### src/rtl/cpu_ctrl_fsm.sv
// Control state machine: fetches 16-bit instructions and sequences the register-file, ALU, PC and memory controls.
// Optional feature: define CTRL_RESUME_EN to let the resume input leave STOP.
module cpu_ctrl_fsm #(
    parameter int ADDR_WIDTH = 12,
    parameter int PAD_COUNT  = 2
) (
    input  logic                    clk,
    input  logic                    reset,
    input  logic [15:0]             mem_in,
    input  logic                    mem_ready,
    input  logic [4:0]              flags,
    input  logic [ADDR_WIDTH-1:0]   pc_ins,
    input  logic [12*PAD_COUNT-1:0] pad_data,
    input  logic                    resume,
    output logic [15:0]             opcode,
    output logic [15:0]             reg_en,
    output logic [3:0]              mux_a_sel,
    output logic [3:0]              mux_b_sel,
    output logic                    alu_sel,
    output logic                    pc_sel,
    output logic                    mem_req,
    output logic                    mem_w_en,
    output logic                    flag_en,
    output logic                    pc_en,
    output logic                    pc_ld,
    output logic                    halted
);

    localparam logic [3:0] S_RESET   = 4'd0;
    localparam logic [3:0] S_FETCH   = 4'd1;
    localparam logic [3:0] S_DECODE  = 4'd2;
    localparam logic [3:0] S_EXEC    = 4'd3;
    localparam logic [3:0] S_LOAD    = 4'd4;
    localparam logic [3:0] S_LOAD_WB = 4'd5;
    localparam logic [3:0] S_STORE   = 4'd6;
    localparam logic [3:0] S_JUMP    = 4'd7;
    localparam logic [3:0] S_JAL_JMP = 4'd8;
    localparam logic [3:0] S_JAL_LO  = 4'd9;
    localparam logic [3:0] S_JAL_HI  = 4'd10;
    localparam logic [3:0] S_PAD_LO  = 4'd11;
    localparam logic [3:0] S_PAD_HI  = 4'd12;
    localparam logic [3:0] S_STOP    = 4'd13;

    logic [3:0]  state_reg, state_next;
    logic [15:0] ir_reg, ir_next;
    logic [15:0] link_reg, link_next;
    logic [11:0] padsnap_reg, padsnap_next;

    // Channels beyond PAD_COUNT read as zero so any ir[3:0] index is safe.
    logic [11:0] pad_arr [16];
    genvar gi;
    generate
        for (gi = 0; gi < 16; gi++) begin : g_pad
            if (gi < PAD_COUNT) begin : g_used
                assign pad_arr[gi] = pad_data[12*gi +: 12];
            end else begin : g_unused
                assign pad_arr[gi] = 12'd0;
            end
        end
    endgenerate

`ifndef CTRL_RESUME_EN
    logic unused_resume;
    assign unused_resume = resume;
`endif

    function automatic logic [15:0] onehot(input logic [3:0] idx);
        return 16'd1 << idx;
    endfunction

    // flags = {Z,C,F,N,L}
    function automatic logic cond_true(input logic [3:0] c, input logic [4:0] f);
        logic z, cy, fl, n, l;
        {z, cy, fl, n, l} = f;
        case (c)
            4'h0: return z;
            4'h1: return !z;
            4'h2: return cy;
            4'h3: return !cy;
            4'h4: return l;
            4'h5: return !l;
            4'h6: return n;
            4'h7: return !n;
            4'h8: return fl;
            4'h9: return !fl;
            4'hA: return !l && !z;
            4'hB: return l || z;
            4'hC: return !n && !z;
            4'hD: return n || z;
            4'hE: return 1'b1;
            default: return 1'b0;
        endcase
    endfunction

    always_comb begin
        state_next   = state_reg;
        ir_next      = ir_reg;
        link_next    = link_reg;
        padsnap_next = padsnap_reg;
        case (state_reg)
            S_RESET: state_next = S_FETCH;
            S_FETCH: begin
                if (mem_ready) begin
                    ir_next    = mem_in;
                    state_next = S_DECODE;
                end
            end
            S_DECODE: begin
                link_next    = 16'(pc_ins);
                padsnap_next = pad_arr[ir_reg[3:0]];
                if (ir_reg == 16'd0) begin
                    state_next = S_STOP;
                end else if (ir_reg[15:12] != 4'b0100) begin
                    state_next = S_EXEC;
                end else begin
                    case (ir_reg[7:4])
                        4'b0000: state_next = S_LOAD;
                        4'b0100: state_next = S_STORE;
                        4'b1000: state_next = S_JAL_JMP;
                        4'b1100: state_next = S_JUMP;
                        4'b1111: state_next = S_PAD_LO;
                        default: state_next = S_FETCH;
                    endcase
                end
            end
            S_EXEC:    state_next = S_FETCH;
            S_LOAD:    if (mem_ready) state_next = S_LOAD_WB;
            S_LOAD_WB: state_next = S_FETCH;
            S_STORE:   if (mem_ready) state_next = S_FETCH;
            S_JUMP:    state_next = S_FETCH;
            S_JAL_JMP: state_next = S_JAL_LO;
            S_JAL_LO:  state_next = S_JAL_HI;
            S_JAL_HI:  state_next = S_FETCH;
            S_PAD_LO:  state_next = S_PAD_HI;
            S_PAD_HI:  state_next = S_FETCH;
            S_STOP: begin
`ifdef CTRL_RESUME_EN
                if (resume) state_next = S_FETCH;
`endif
            end
            default:   state_next = S_RESET;
        endcase
    end

    always_ff @(posedge clk) begin
        if (!reset) begin
            state_reg   <= S_RESET;
            ir_reg      <= 16'd0;
            link_reg    <= 16'd0;
            padsnap_reg <= 12'd0;
        end else begin
            state_reg   <= state_next;
            ir_reg      <= ir_next;
            link_reg    <= link_next;
            padsnap_reg <= padsnap_next;
        end
    end

    always_comb begin
        opcode    = 16'd0;
        reg_en    = 16'd0;
        mux_a_sel = 4'd0;
        mux_b_sel = 4'd0;
        alu_sel   = 1'b1;
        pc_sel    = 1'b1;
        mem_req   = 1'b0;
        mem_w_en  = 1'b0;
        flag_en   = 1'b0;
        pc_en     = 1'b0;
        pc_ld     = 1'b0;
        halted    = 1'b0;
        case (state_reg)
            S_FETCH: begin
                mem_req = 1'b1;
                pc_en   = mem_ready;
            end
            S_EXEC: begin
                opcode    = ir_reg;
                mux_a_sel = ir_reg[11:8];
                mux_b_sel = ir_reg[3:0];
                flag_en   = 1'b1;
                // Compares only update flags.
                if (!((ir_reg[15:12] == 4'b0000 && ir_reg[7:4] == 4'b1011) ||
                      ir_reg[15:12] == 4'b1011))
                    reg_en = onehot(ir_reg[11:8]);
            end
            S_LOAD: begin
                mem_req   = 1'b1;
                pc_sel    = 1'b0;
                mux_a_sel = ir_reg[3:0];
            end
            S_LOAD_WB: begin
                alu_sel = 1'b0;
                reg_en  = onehot(ir_reg[11:8]);
            end
            S_STORE: begin
                mem_req   = 1'b1;
                mem_w_en  = 1'b1;
                pc_sel    = 1'b0;
                mux_a_sel = ir_reg[3:0];
                mux_b_sel = ir_reg[11:8];
            end
            S_JUMP: begin
                mux_a_sel = ir_reg[3:0];
                pc_ld     = cond_true(ir_reg[11:8], flags);
                pc_en     = cond_true(ir_reg[11:8], flags);
            end
            S_JAL_JMP: begin
                mux_a_sel = ir_reg[3:0];
                pc_ld     = 1'b1;
                pc_en     = 1'b1;
            end
            S_JAL_LO: begin
                opcode = {4'b1101, ir_reg[11:8], link_reg[7:0]};
                reg_en = onehot(ir_reg[11:8]);
            end
            S_JAL_HI: begin
                opcode = {4'b1111, ir_reg[11:8], link_reg[15:8]};
                reg_en = onehot(ir_reg[11:8]);
            end
            S_PAD_LO: begin
                opcode = {4'b1101, ir_reg[11:8], padsnap_reg[7:0]};
                reg_en = onehot(ir_reg[11:8]);
            end
            S_PAD_HI: begin
                opcode = {4'b1111, ir_reg[11:8], 4'b0000, padsnap_reg[11:8]};
                reg_en = onehot(ir_reg[11:8]);
            end
            S_STOP:  halted = 1'b1;
            default: ;
        endcase
    end

endmodule

### config.mk
export PLATFORM = asap7
export DESIGN_NAME = cpu_ctrl_fsm
export DESIGN_NICKNAME = d
export VERILOG_FILES = /design/src/rtl/cpu_ctrl_fsm.sv
export SDC_FILE = /design/constraint.sdc
export NUM_CORES = 1
export LEC_CHECK = 0
export BUFFER_PORTS_ARGS = -buffer_cell BUFx2_ASAP7_75t_R
export CAP_MARGIN = 20
export CORE_ASPECT_RATIO = 0.9
export CORE_UTILIZATION = 35
export CORNER = TC
export DETAILED_ROUTE_END_ITERATION = 10
export GPL_ROUTABILITY_DRIVEN = 0
export GPL_TIMING_DRIVEN = 1
export PLACE_DENSITY = 0.66
export SLEW_MARGIN = 0
export SYNTH_ARGS = -nofsm -noshare
export SYNTH_HDL_FRONTEND = slang
export SYNTH_SLANG_ARGS = --single-unit
### constraint.sdc
# times in ps, capacitances in fF
create_clock -name clk -period 270 [get_ports clk]
set_clock_uncertainty 10 [all_clocks]
set_input_delay 13.5 -clock clk [delete_from_list [all_inputs] [get_ports clk]]
set_output_delay 13.5 -clock clk [all_outputs]
set_load 2 [all_outputs]
==> metrics.md, run 1 <==
| Metric | Value |
|---|---|
| HPWL after detailed placement | about 980 um |
| Power consumption | 1.506 mW |
| Post-synth net total | 434 |
| Yosys warns | 1 |
| Leading cell types by count after synthesis | 52 x OA211x2_ASAP7_75t_R, 44 x DFFHQNx1_ASAP7_75t_R, 38 x AND2x2_ASAP7_75t_R, 38 x INVx1_ASAP7_75t_R, 37 x AO21x1_ASAP7_75t_R |
| Routing usage on M4 | 2.115% |
| Fin. max-slew vios | 0 |
| Startpoint Class | flop |
| Crit path capture type | output port |
| Overall overflow remaining after global route | 0 |
| First-pass GRT wire length | ~2100 um |
| Via count of the first global-routing pass | around 4500 |
| Starting utilization of the core area | about 36% |
| First-pass DRT Iterations | 4 |
| CTS tree | built |
| Final standard cell count with taps included and fillers excluded | 695 |
| Overall global routing resource usage | 9.122% |
| Setup slack after layout | -77.79 ps |
| Global routing M3 resource utilization | slightly below 20% |
| Number of setup violations in the final report | 74 |
| Number of distinct library cell variants in the gate-level netlist after synthesis | 34 |
| Largest fanout on the critical path | 4 |
| Final core utilization | a little under three fifths |
| Total CTS buffers | 5 |
| Power density cells | approximately 21000 nW/um^2 |
| DR DRC count | 0 |
| Maximum operating frequency | ~2900 MHz |
| Violations in the final reports | negative setup slack |
| Top-level I/O count | around 110 |
| Worst endpoint data arrival time | 324 ps |
| WL/cell | 1.994 um |
| Port buffer count | between 100 and 150 |
| Largest vdd supply drop | 5.291 mV |
| Hold violation total from the final report | 0 |
| Final-stage net count | 677 |
| Master of the slowest instance on the critical path | DFFHQNx1_ASAP7_75t_R |
| Actual slew at the worst max-slew pin | 137.6 ps |
| Fraction of layout instances using a drive strength above 1 | 66.94% |
| Top area cells in the synthesized netlist | DFFHQNx1_ASAP7_75t_R 29%, OA211x2_ASAP7_75t_R 14%, AND2x2_ASAP7_75t_R 7.5% |
| WP buf/inv | 3 |
| Setup Crit Path Kind | reg2out |
| Total wire length after detailed routing | 1386 um |
| Share of the synthesized area in the top cell type | about 29% |
| Clock edge transition at the registers on the reported setup and hold paths | 28 ps |
| Ratio of final minimum period to clock period | 128.8% |
| Cell with the most instances after synthesis | OA211x2_ASAP7_75t_R |
| Worst min-delay path category | in2reg |
| Clock period minus worst slack | about 350 ps |
| Number of levels in the clock H-tree | 2 |
| Chain of cells forming the critical path | INVx6 > AND2x4 > NAND2x2 > INVx3 > OA211x2 > OR3x1 > AND3x2 > AND2x2 > BUFx6f |
| Global routing M2 resource utilization | 19.82% |
| Setup repair after global routing missed its margin | true |
| Cell at the root of the clock tree | BUFx4_ASAP7_75t_R |
| Max Buffers Root-to-Sink | 2 |
| Die W | about 14 um |
| Remaining antenna violation count after routing | 0 |
| Result of the run | finished with violations |
| Overall die area | 175.2 um^2 |
| Y dimension of the die | around 13 um |
| Insertion delay to the later sink of the worst-skew pair | 59 ps |
| Number of cells after detailed placement | 595 |
| Share of the yosys chip area belonging to registers | between 20 and 30% |
| Syn Inst Count | between 300 and 400 |
| Core footprint | 124.0 um^2 |
| Mean area per synthesized cell | between 0.1 and 0.15 um^2 |
| Worst max-slew margin expressed relative to the limit | a little under three fifths |
| Total Neg Setup Slack | -3924 ps |
| Delay contributed by the slowest stage of the critical path | 73 ps |
| Share of flip-flops with an asynchronous set or reset | 0% |
| Register bit total from synthesis | 44 |
| # Max-Cap Violations | 0 |
| Pin count of the biggest net entering global routing | 45 |
| Number of design-rule violations left by the first detailed-router iteration | 132 |
| Flip-flop count of the largest register after layout | 16 |
| Vias per cell | 6.840 |
| Leading register cell type out of synthesis | DFFHQNx1_ASAP7_75t_R |
| Number of clock sinks seen by CTS | 44 |
| CP required | 247 ps |
| Num rows | 39 |
| Global routing's busiest layer | M2 |
| LEAKAGE | 83.46 nW |
| Layout-stage area growth over the synthesis result | 60.22% |
| Top delay family on crit path | simple AND/OR/NAND/NOR gates |
| Detailed-route via count | 4754 |
| Number of inserted diodes | 0 |
| Mapped cell area | between 40 and 50 um^2 |
| Library cell with the largest summed area after synthesis | DFFHQNx1_ASAP7_75t_R |
-- metal layers --
| layer | up-vias | routed length (um) |
|---|---|---|
| M7 | - | 0 |
| M6 | 0 | 0 |
| M5 | 0 | 70 |
| M4 | 88 | 138 |
| M3 | 348 | 697 |
| M2 | 2491 | 480 |
| M1 | 1827 | - |
-- placed cells by master, fill, tap and decap left out, types with 5 or more instances in the layout --
cell and instances:
BUFx2_ASAP7_75t_R 126, OA22x2_ASAP7_75t_R 8, AO21x1_ASAP7_75t_R 36, AND4x1_ASAP7_75t_R 5, AO32x1_ASAP7_75t_R 5, OAI21x1_ASAP7_75t_R 7
INVx1_ASAP7_75t_R 30, OA211x2_ASAP7_75t_R 52, AOI21x1_ASAP7_75t_R 6, BUFx6f_ASAP7_75t_R 46, BUFx4_ASAP7_75t_R 5, OR3x1_ASAP7_75t_R 12
NOR2x1_ASAP7_75t_R 5, INVx2_ASAP7_75t_R 8, BUFx3_ASAP7_75t_R 88, AND3x1_ASAP7_75t_R 10, OAI22x1_ASAP7_75t_R 10, NAND2x1_ASAP7_75t_R 26
AND2x4_ASAP7_75t_R 8, AND3x2_ASAP7_75t_R 8, DFFHQNx1_ASAP7_75t_R 44, NAND2x2_ASAP7_75t_R 8, AND2x2_ASAP7_75t_R 32
-- cell type report --
type | count | area, um^2
clock buffer | 7 | 1.152
clock inverter | 1 | 0.07290
fill | 617 | 53.20
inverter | 41 | 2.056
multi-input combinational | 263 | 28.52
sequential | 44 | 12.83
tap | 78 | 2.274
timing repair buffer | 261 | 23.85
-- power breakdown --
part,internal (mW),total [mW],leakage [nW],switching [mW]
Combinational,0.546,0.996,72.0,0.450
Clock,0.0874,0.157,1.70,0.0692
Sequential,0.304,0.353,9.79,0.0498
-- per-stage QoR --
| stage | setup slack (ps) | cell area (um^2) | hold WS (ps) |
|---|---|---|---|
| finish | -77.79 | 70.76 | 6.100 |
| global route | -86.47 | 70.76 | 4.244 |
| CTS | -78.93 | 67.81 | 5.055 |
| detailed placement | -14.67 | 58.04 | 39.60 |
| global placement | -11.11 | 58.04 | 39.33 |
| floorplan | -11.60 | 44.16 | 22.90 |
-- tightest hold or removal path, cell delays in order --
cell	delay (ps)
BUFx2_ASAP7_75t_R	17
BUFx3_ASAP7_75t_R	26
OA211x2_ASAP7_75t_R	34
-- kinds of logic after synthesis --
logic type                 synth area share [%]
and+or+nand+nor                           26.54
AOI/OAI and AO/OA                         35.46
adders and majority gates                0.2971
buffers and inverters                     8.650
DFF                                       29.05
-- timing repair --
action	CTS	global route
setup buffers	15	17
setup endpoints to repair	47	74
hold endpoints to repair	31	0
resized for setup	92	42
hold buffers	63	0
pin swaps	33	22
cloned	0	4
-- final timing paths --
path	start	endpoint	slack, ps	cells after the start
max	state_reg[0]$_SDFFE_PN0P_	reg_en[9]	-78	9
min	mem_ready	state_reg[0]$_SDFFE_PN0P_	6	3
max reg2reg	state_reg[3]$_SDFFE_PN0P_	state_reg[2]$_SDFFE_PN0P_	-44	10
min reg2reg	padsnap_reg[8]$_SDFFE_PN0P_	padsnap_reg[8]$_SDFFE_PN0P_	61	2
Power figures use the tool's default switching activity.
==> run 2: changes to the inputs <==
--- a/config.mk
+++ b/config.mk
@@ -7,3 +7,4 @@
 export LEC_CHECK = 0
-export BUFFER_PORTS_ARGS = -buffer_cell BUFx2_ASAP7_75t_R
+export ABC_AREA = 1
+export BUFFER_PORTS_ARGS = -buffer_cell BUFx4_ASAP7_75t_R
 export CAP_MARGIN = 20
==> constraint.sdc (replaced) <==
# times in ps, capacitances in fF
create_clock -name clk -period 270 [get_ports clk]
set_clock_uncertainty 10 [all_clocks]
set_input_delay 54 -clock clk [delete_from_list [all_inputs] [get_ports clk]]
set_output_delay 54 -clock clk [all_outputs]
set_load 2 [all_outputs]
==> run 2 against run 1 <==
Compared with the run above:
- the run still ends with negative setup slack unresolved
- critical path type unchanged
- critical path depth fell by 2
- cell count fell by 3.2%
- utilization down 2.5 points
- area after synthesis rose by 5.4%
==> metrics.md, run 2 <==
| Metric | Value |
|---|---|
| Yosys warns | 1 (unchanged) |
| Most frequent cells in the layout | 77 x BUFx4_ASAP7_75t_R, 73 x BUFx3_ASAP7_75t_R, 41 x DFFHQNx1_ASAP7_75t_R |
| Total wire length after detailed routing | 1258 um (-9.2%) |
| Largest vdd supply drop | 5.176 mV (-2.2%) |
| Master of the slowest instance on the critical path | DFFHQNx2_ASAP7_75t_R |
| Crit path capture type | output port |
| DR DRC count | 0 (unchanged) |
| Port buffer count | 107 (unchanged) |
| Post-synth net total | 467 (+7.6%) |
| LEAKAGE | 86.06 nW (+3.1%) |
| Vias per cell | 6.377 (-6.8%) |
| Global routing M3 resource utilization | 16.57% (-2.7 points) |
| WL/cell | 1.869 um (-6.3%) |
| Cell with the most instances after synthesis | DFFHQNx1_ASAP7_75t_R |
| Num rows | 40 (+2.6%) |
| Maximum operating frequency | 2708 MHz (-5.8%) |
| Minimum setup slack after placement | -43.76 ps (-29.08 ps) |
| Delay contributed by the slowest stage of the critical path | 76 ps (+3 ps) |
| Worst reg2reg path startpoint | state_reg[0]$_SDFFE_PN0P_ |
| Chain of cells forming the critical path | NOR2x1 > NAND2x2 > OA21x2 > AND2x4 > BUFx6f > AOI211x1 > BUFx5 |
| Cell depth of the worst flop-to-flop path | 8 (-2) |
| Total of fill cells in the finished design | 662 (+7.3%) |
| Violations in the final reports | negative setup slack |
| Global routing's busiest layer | M2 |
| CTS tree | built |
| Clock edge transition at the registers on the reported setup and hold paths | 25 ps (-3 ps) |
| Setup repair after global routing missed its margin | true |
| Ratio of final minimum period to clock period | 136.8% (+8.0 points) |
| Number of inserted diodes | 0 (unchanged) |
| Hold violation total from the final report | 0 (unchanged) |
| Syn Inst Count | 406 (+8.8%) |
| WP buf/inv | 2 (-1) |
| HPWL after detailed placement | 992.8 um (+1.0%) |
| Final-stage net count | 654 (-3.4%) |
| Fraction of layout instances using a drive strength above 1 | 58.52% (-8.4 points) |
| Top delay family on crit path | flip-flops |
| Insertion delay to the later sink of the worst-skew pair | 58 ps (-2 ps) |
| Share of the yosys chip area belonging to registers | 27.56% (-1.5 points) |
| Fin. max-slew vios | 0 (unchanged) |
| Mapped cell area | 46.55 um^2 (+5.4%) |
| Top area cells in the synthesized netlist | DFFHQNx1_ASAP7_75t_R 28%, AND2x2_ASAP7_75t_R 8.1%, NAND2x1_ASAP7_75t_R 7.7% |
| Clock period minus worst slack | 369.3 ps (+21.47 ps) |
| Total of hold buffers inserted after clock tree synthesis | 0 (-100%) |
| Adder and majority gate portion of the synthesized area | 0% (-0.30 points) |
| Number of clock sinks seen by CTS | 44 (unchanged) |
| Max Buffers Root-to-Sink | 2 (unchanged) |
| First-pass GRT wire length | 1970 um (-5.8%) |
| Worst endpoint data arrival time | 305 ps (-19 ps) |
| Overall die area | 183.2 um^2 (+4.6%) |
| Number of levels in the clock H-tree | 2 (unchanged) |
| Layout-stage area growth over the synthesis result | 53.08% |
| Mean area per synthesized cell | 0.1147 um^2 (-3.2%) |
| Via count of the first global-routing pass | 4185 (-6.3%) |
| Remaining antenna violation count after routing | 0 (unchanged) |
| CP required | 206 ps (-41 ps) |
| Worst setup slack for register-to-register paths | -40 ps (+4 ps) |
| Smallest hold slack | 14.64 ps (+8.545 ps) |
| Total CTS buffers | 5 (unchanged) |
| Worst min-delay path startpoint | pc_ins[8] |
| Share of flip-flops with an asynchronous set or reset | 0% (unchanged) |
| Die W | 14.16 um (+2.3%) |
| Global routing M2 resource utilization | 19.63% (-0.18 points) |
| Setup slack after layout | -99.27 ps (-21.47 ps) |
| Top-level I/O count | 109 (unchanged) |
| Number of distinct library cell variants in the gate-level netlist after synthesis | 34 (unchanged) |
| Worst hold endpoint | link_reg[8]$_SDFFE_PN0P_ |
| Number of design-rule violations left by the first detailed-router iteration | 107 (-19%) |
| Leading register cell type out of synthesis | DFFHQNx1_ASAP7_75t_R |
| Main combinational cell family by area after synthesis | simple AND/OR/NAND/NOR gates |
| Setup Crit Path Kind | reg2out |
| Actual slew at the worst max-slew pin | 80.17 ps (-57.47 ps) |
| Post-synthesis share of cell area spent on xor and xnor gates | 0% (unchanged) |
| Starting utilization of the core area | 35.64% (about the same) |
| Routing usage on M4 | 2.106% (-0.0090 points) |
| Overall overflow remaining after global route | 0 (unchanged) |
| Largest fanout on the critical path | 5 (+1) |
| Core footprint | 130.6 um^2 (+5.4%) |
| First-pass DRT Iterations | 4 (unchanged) |
| Startpoint Class | flop |
| Detailed-route via count | 4292 (-9.7%) |
| Leading cell types by count after synthesis | 44 x DFFHQNx1_ASAP7_75t_R, 43 x AND2x2_ASAP7_75t_R, 43 x INVx1_ASAP7_75t_R, 41 x NAND2x1_ASAP7_75t_R, 39 x NOR2x1_ASAP7_75t_R |
| Register bit total from synthesis | 44 (unchanged) |
| Compound-Gate Fraction of Synth Area | 27.12% (-8.3 points) |
| Power density cells | 19090 nW/um^2 (-10%) |
| Most frequent standard cell in the layout excluding fill and tap cells | BUFx4_ASAP7_75t_R |
| Library cell with the largest summed area after synthesis | DFFHQNx1_ASAP7_75t_R |
| Overall global routing resource usage | 8.383% (-0.74 points) |
| Worst hold path cell count | 2 (-1) |
| Share of the synthesized area in the top cell type | 27.56% (-1.5 points) |
| Worst min-delay path category | in2reg |
| Y dimension of the die | 12.94 um (+2.2%) |
| R2r endpoint | ir_reg[2]$_SDFFE_PN0P_ |
| Final non-filler cell area | 71.27 um^2 (+0.72%) |
| Cell at the root of the clock tree | BUFx4_ASAP7_75t_R |
| Pin count of the biggest net entering global routing | 42 (-6.7%) |
| Total Neg Setup Slack | -4801 ps (-876.9 ps) |
| Number of setup violations in the final report | 83 (+12%) |
| Post-synthesis simple-gate area fraction | 35.42% (+8.9 points) |
| Flip-flop count of the largest register after layout | 16 (unchanged) |
| Result of the run | finished with violations |
| Post-detailed-placement cell area | 66.12 um^2 (+14%) |
| # Max-Cap Violations | 0 (unchanged) |
| Final core utilization | 54.55% (-2.5 points) |
| Worst max-slew margin expressed relative to the limit | 74.95% (+18 points) |
## run 2: what timing repair did
action,in CTS,in global routing
endpoints found under the setup margin,73,85
pin swaps,27,20
setup buffers,9,6
hold endpoints to repair,0,0
resized for setup,59,29
gates cloned,3,1
## run 2: worst register-to-register path: stages (launching register included)
cell	delay, ps
DFFHQNx2_ASAP7_75t_R	80
BUFx6f_ASAP7_75t_R	28
NOR2x2_ASAP7_75t_R	22
INVx3_ASAP7_75t_R	13
OR4x2_ASAP7_75t_R	54
BUFx6f_ASAP7_75t_R	24
BUFx12f_ASAP7_75t_R	21
NAND2x1_ASAP7_75t_R	21
OA211x2_ASAP7_75t_R	28
## run 2: metrics by stage
step	std cells	total power, mW
global route	673	1.407
finish	673	1.361
detailed placement	648	1.126
floorplan	406	0.8957
CTS	667	1.323
global placement	648	1.121
## run 2: cells by family after synthesis
group | count (synthesis)
AOI/OAI and AO/OA | 114
DFF | 44
buffers and inverters | 74
and+or+nand+nor | 174
## run 2: how the worst max path moves through the flow
stage | start | to | slack, ps | cells past startpoint
after floorplan | state_reg[1]$_SDFFE_PN0P_ | reg_en[11] | -31 | 6
after global placement | state_reg[3]$_SDFFE_PN0P_ | opcode[0] | -40 | 8
after detailed placement | state_reg[3]$_SDFFE_PN0P_ | opcode[0] | -44 | 8
after CTS | state_reg[2]$_SDFFE_PN0P_ | opcode[1] | -100 | 6
after global routing | state_reg[2]$_SDFFE_PN0P_ | reg_en[7] | -108 | 6
final | state_reg[2]$_SDFFE_PN0P_ | reg_en[2] | -99 | 7
## run 2: area by class of cell
class / count / area [um^2] / area share, %
clock buffer: 7 / 1.152 / 1.616
inverter: 52 / 2.814 / 3.948
multi-input combinational: 289 / 30.72 / 43.11
sequential: 44 / 12.87 / 18.06
tap: 80 / 2.333 / 3.273
timing repair buffer: 201 / 21.37 / 29.99
## run 2: power by group
part           total (mW)  switching, mW  internal (mW)
clock               0.150         0.0639         0.0859
combinational       0.872          0.415          0.458
sequential          0.338         0.0480          0.290
## run 2: metal layers
layer / wire length (um) / part of all wire [%]
M2: 515 / 41
M3: 591 / 47
M4: 83 / 6.6
M5: 67 / 5.3
M6: 0 / 0
M7: 0 / 0
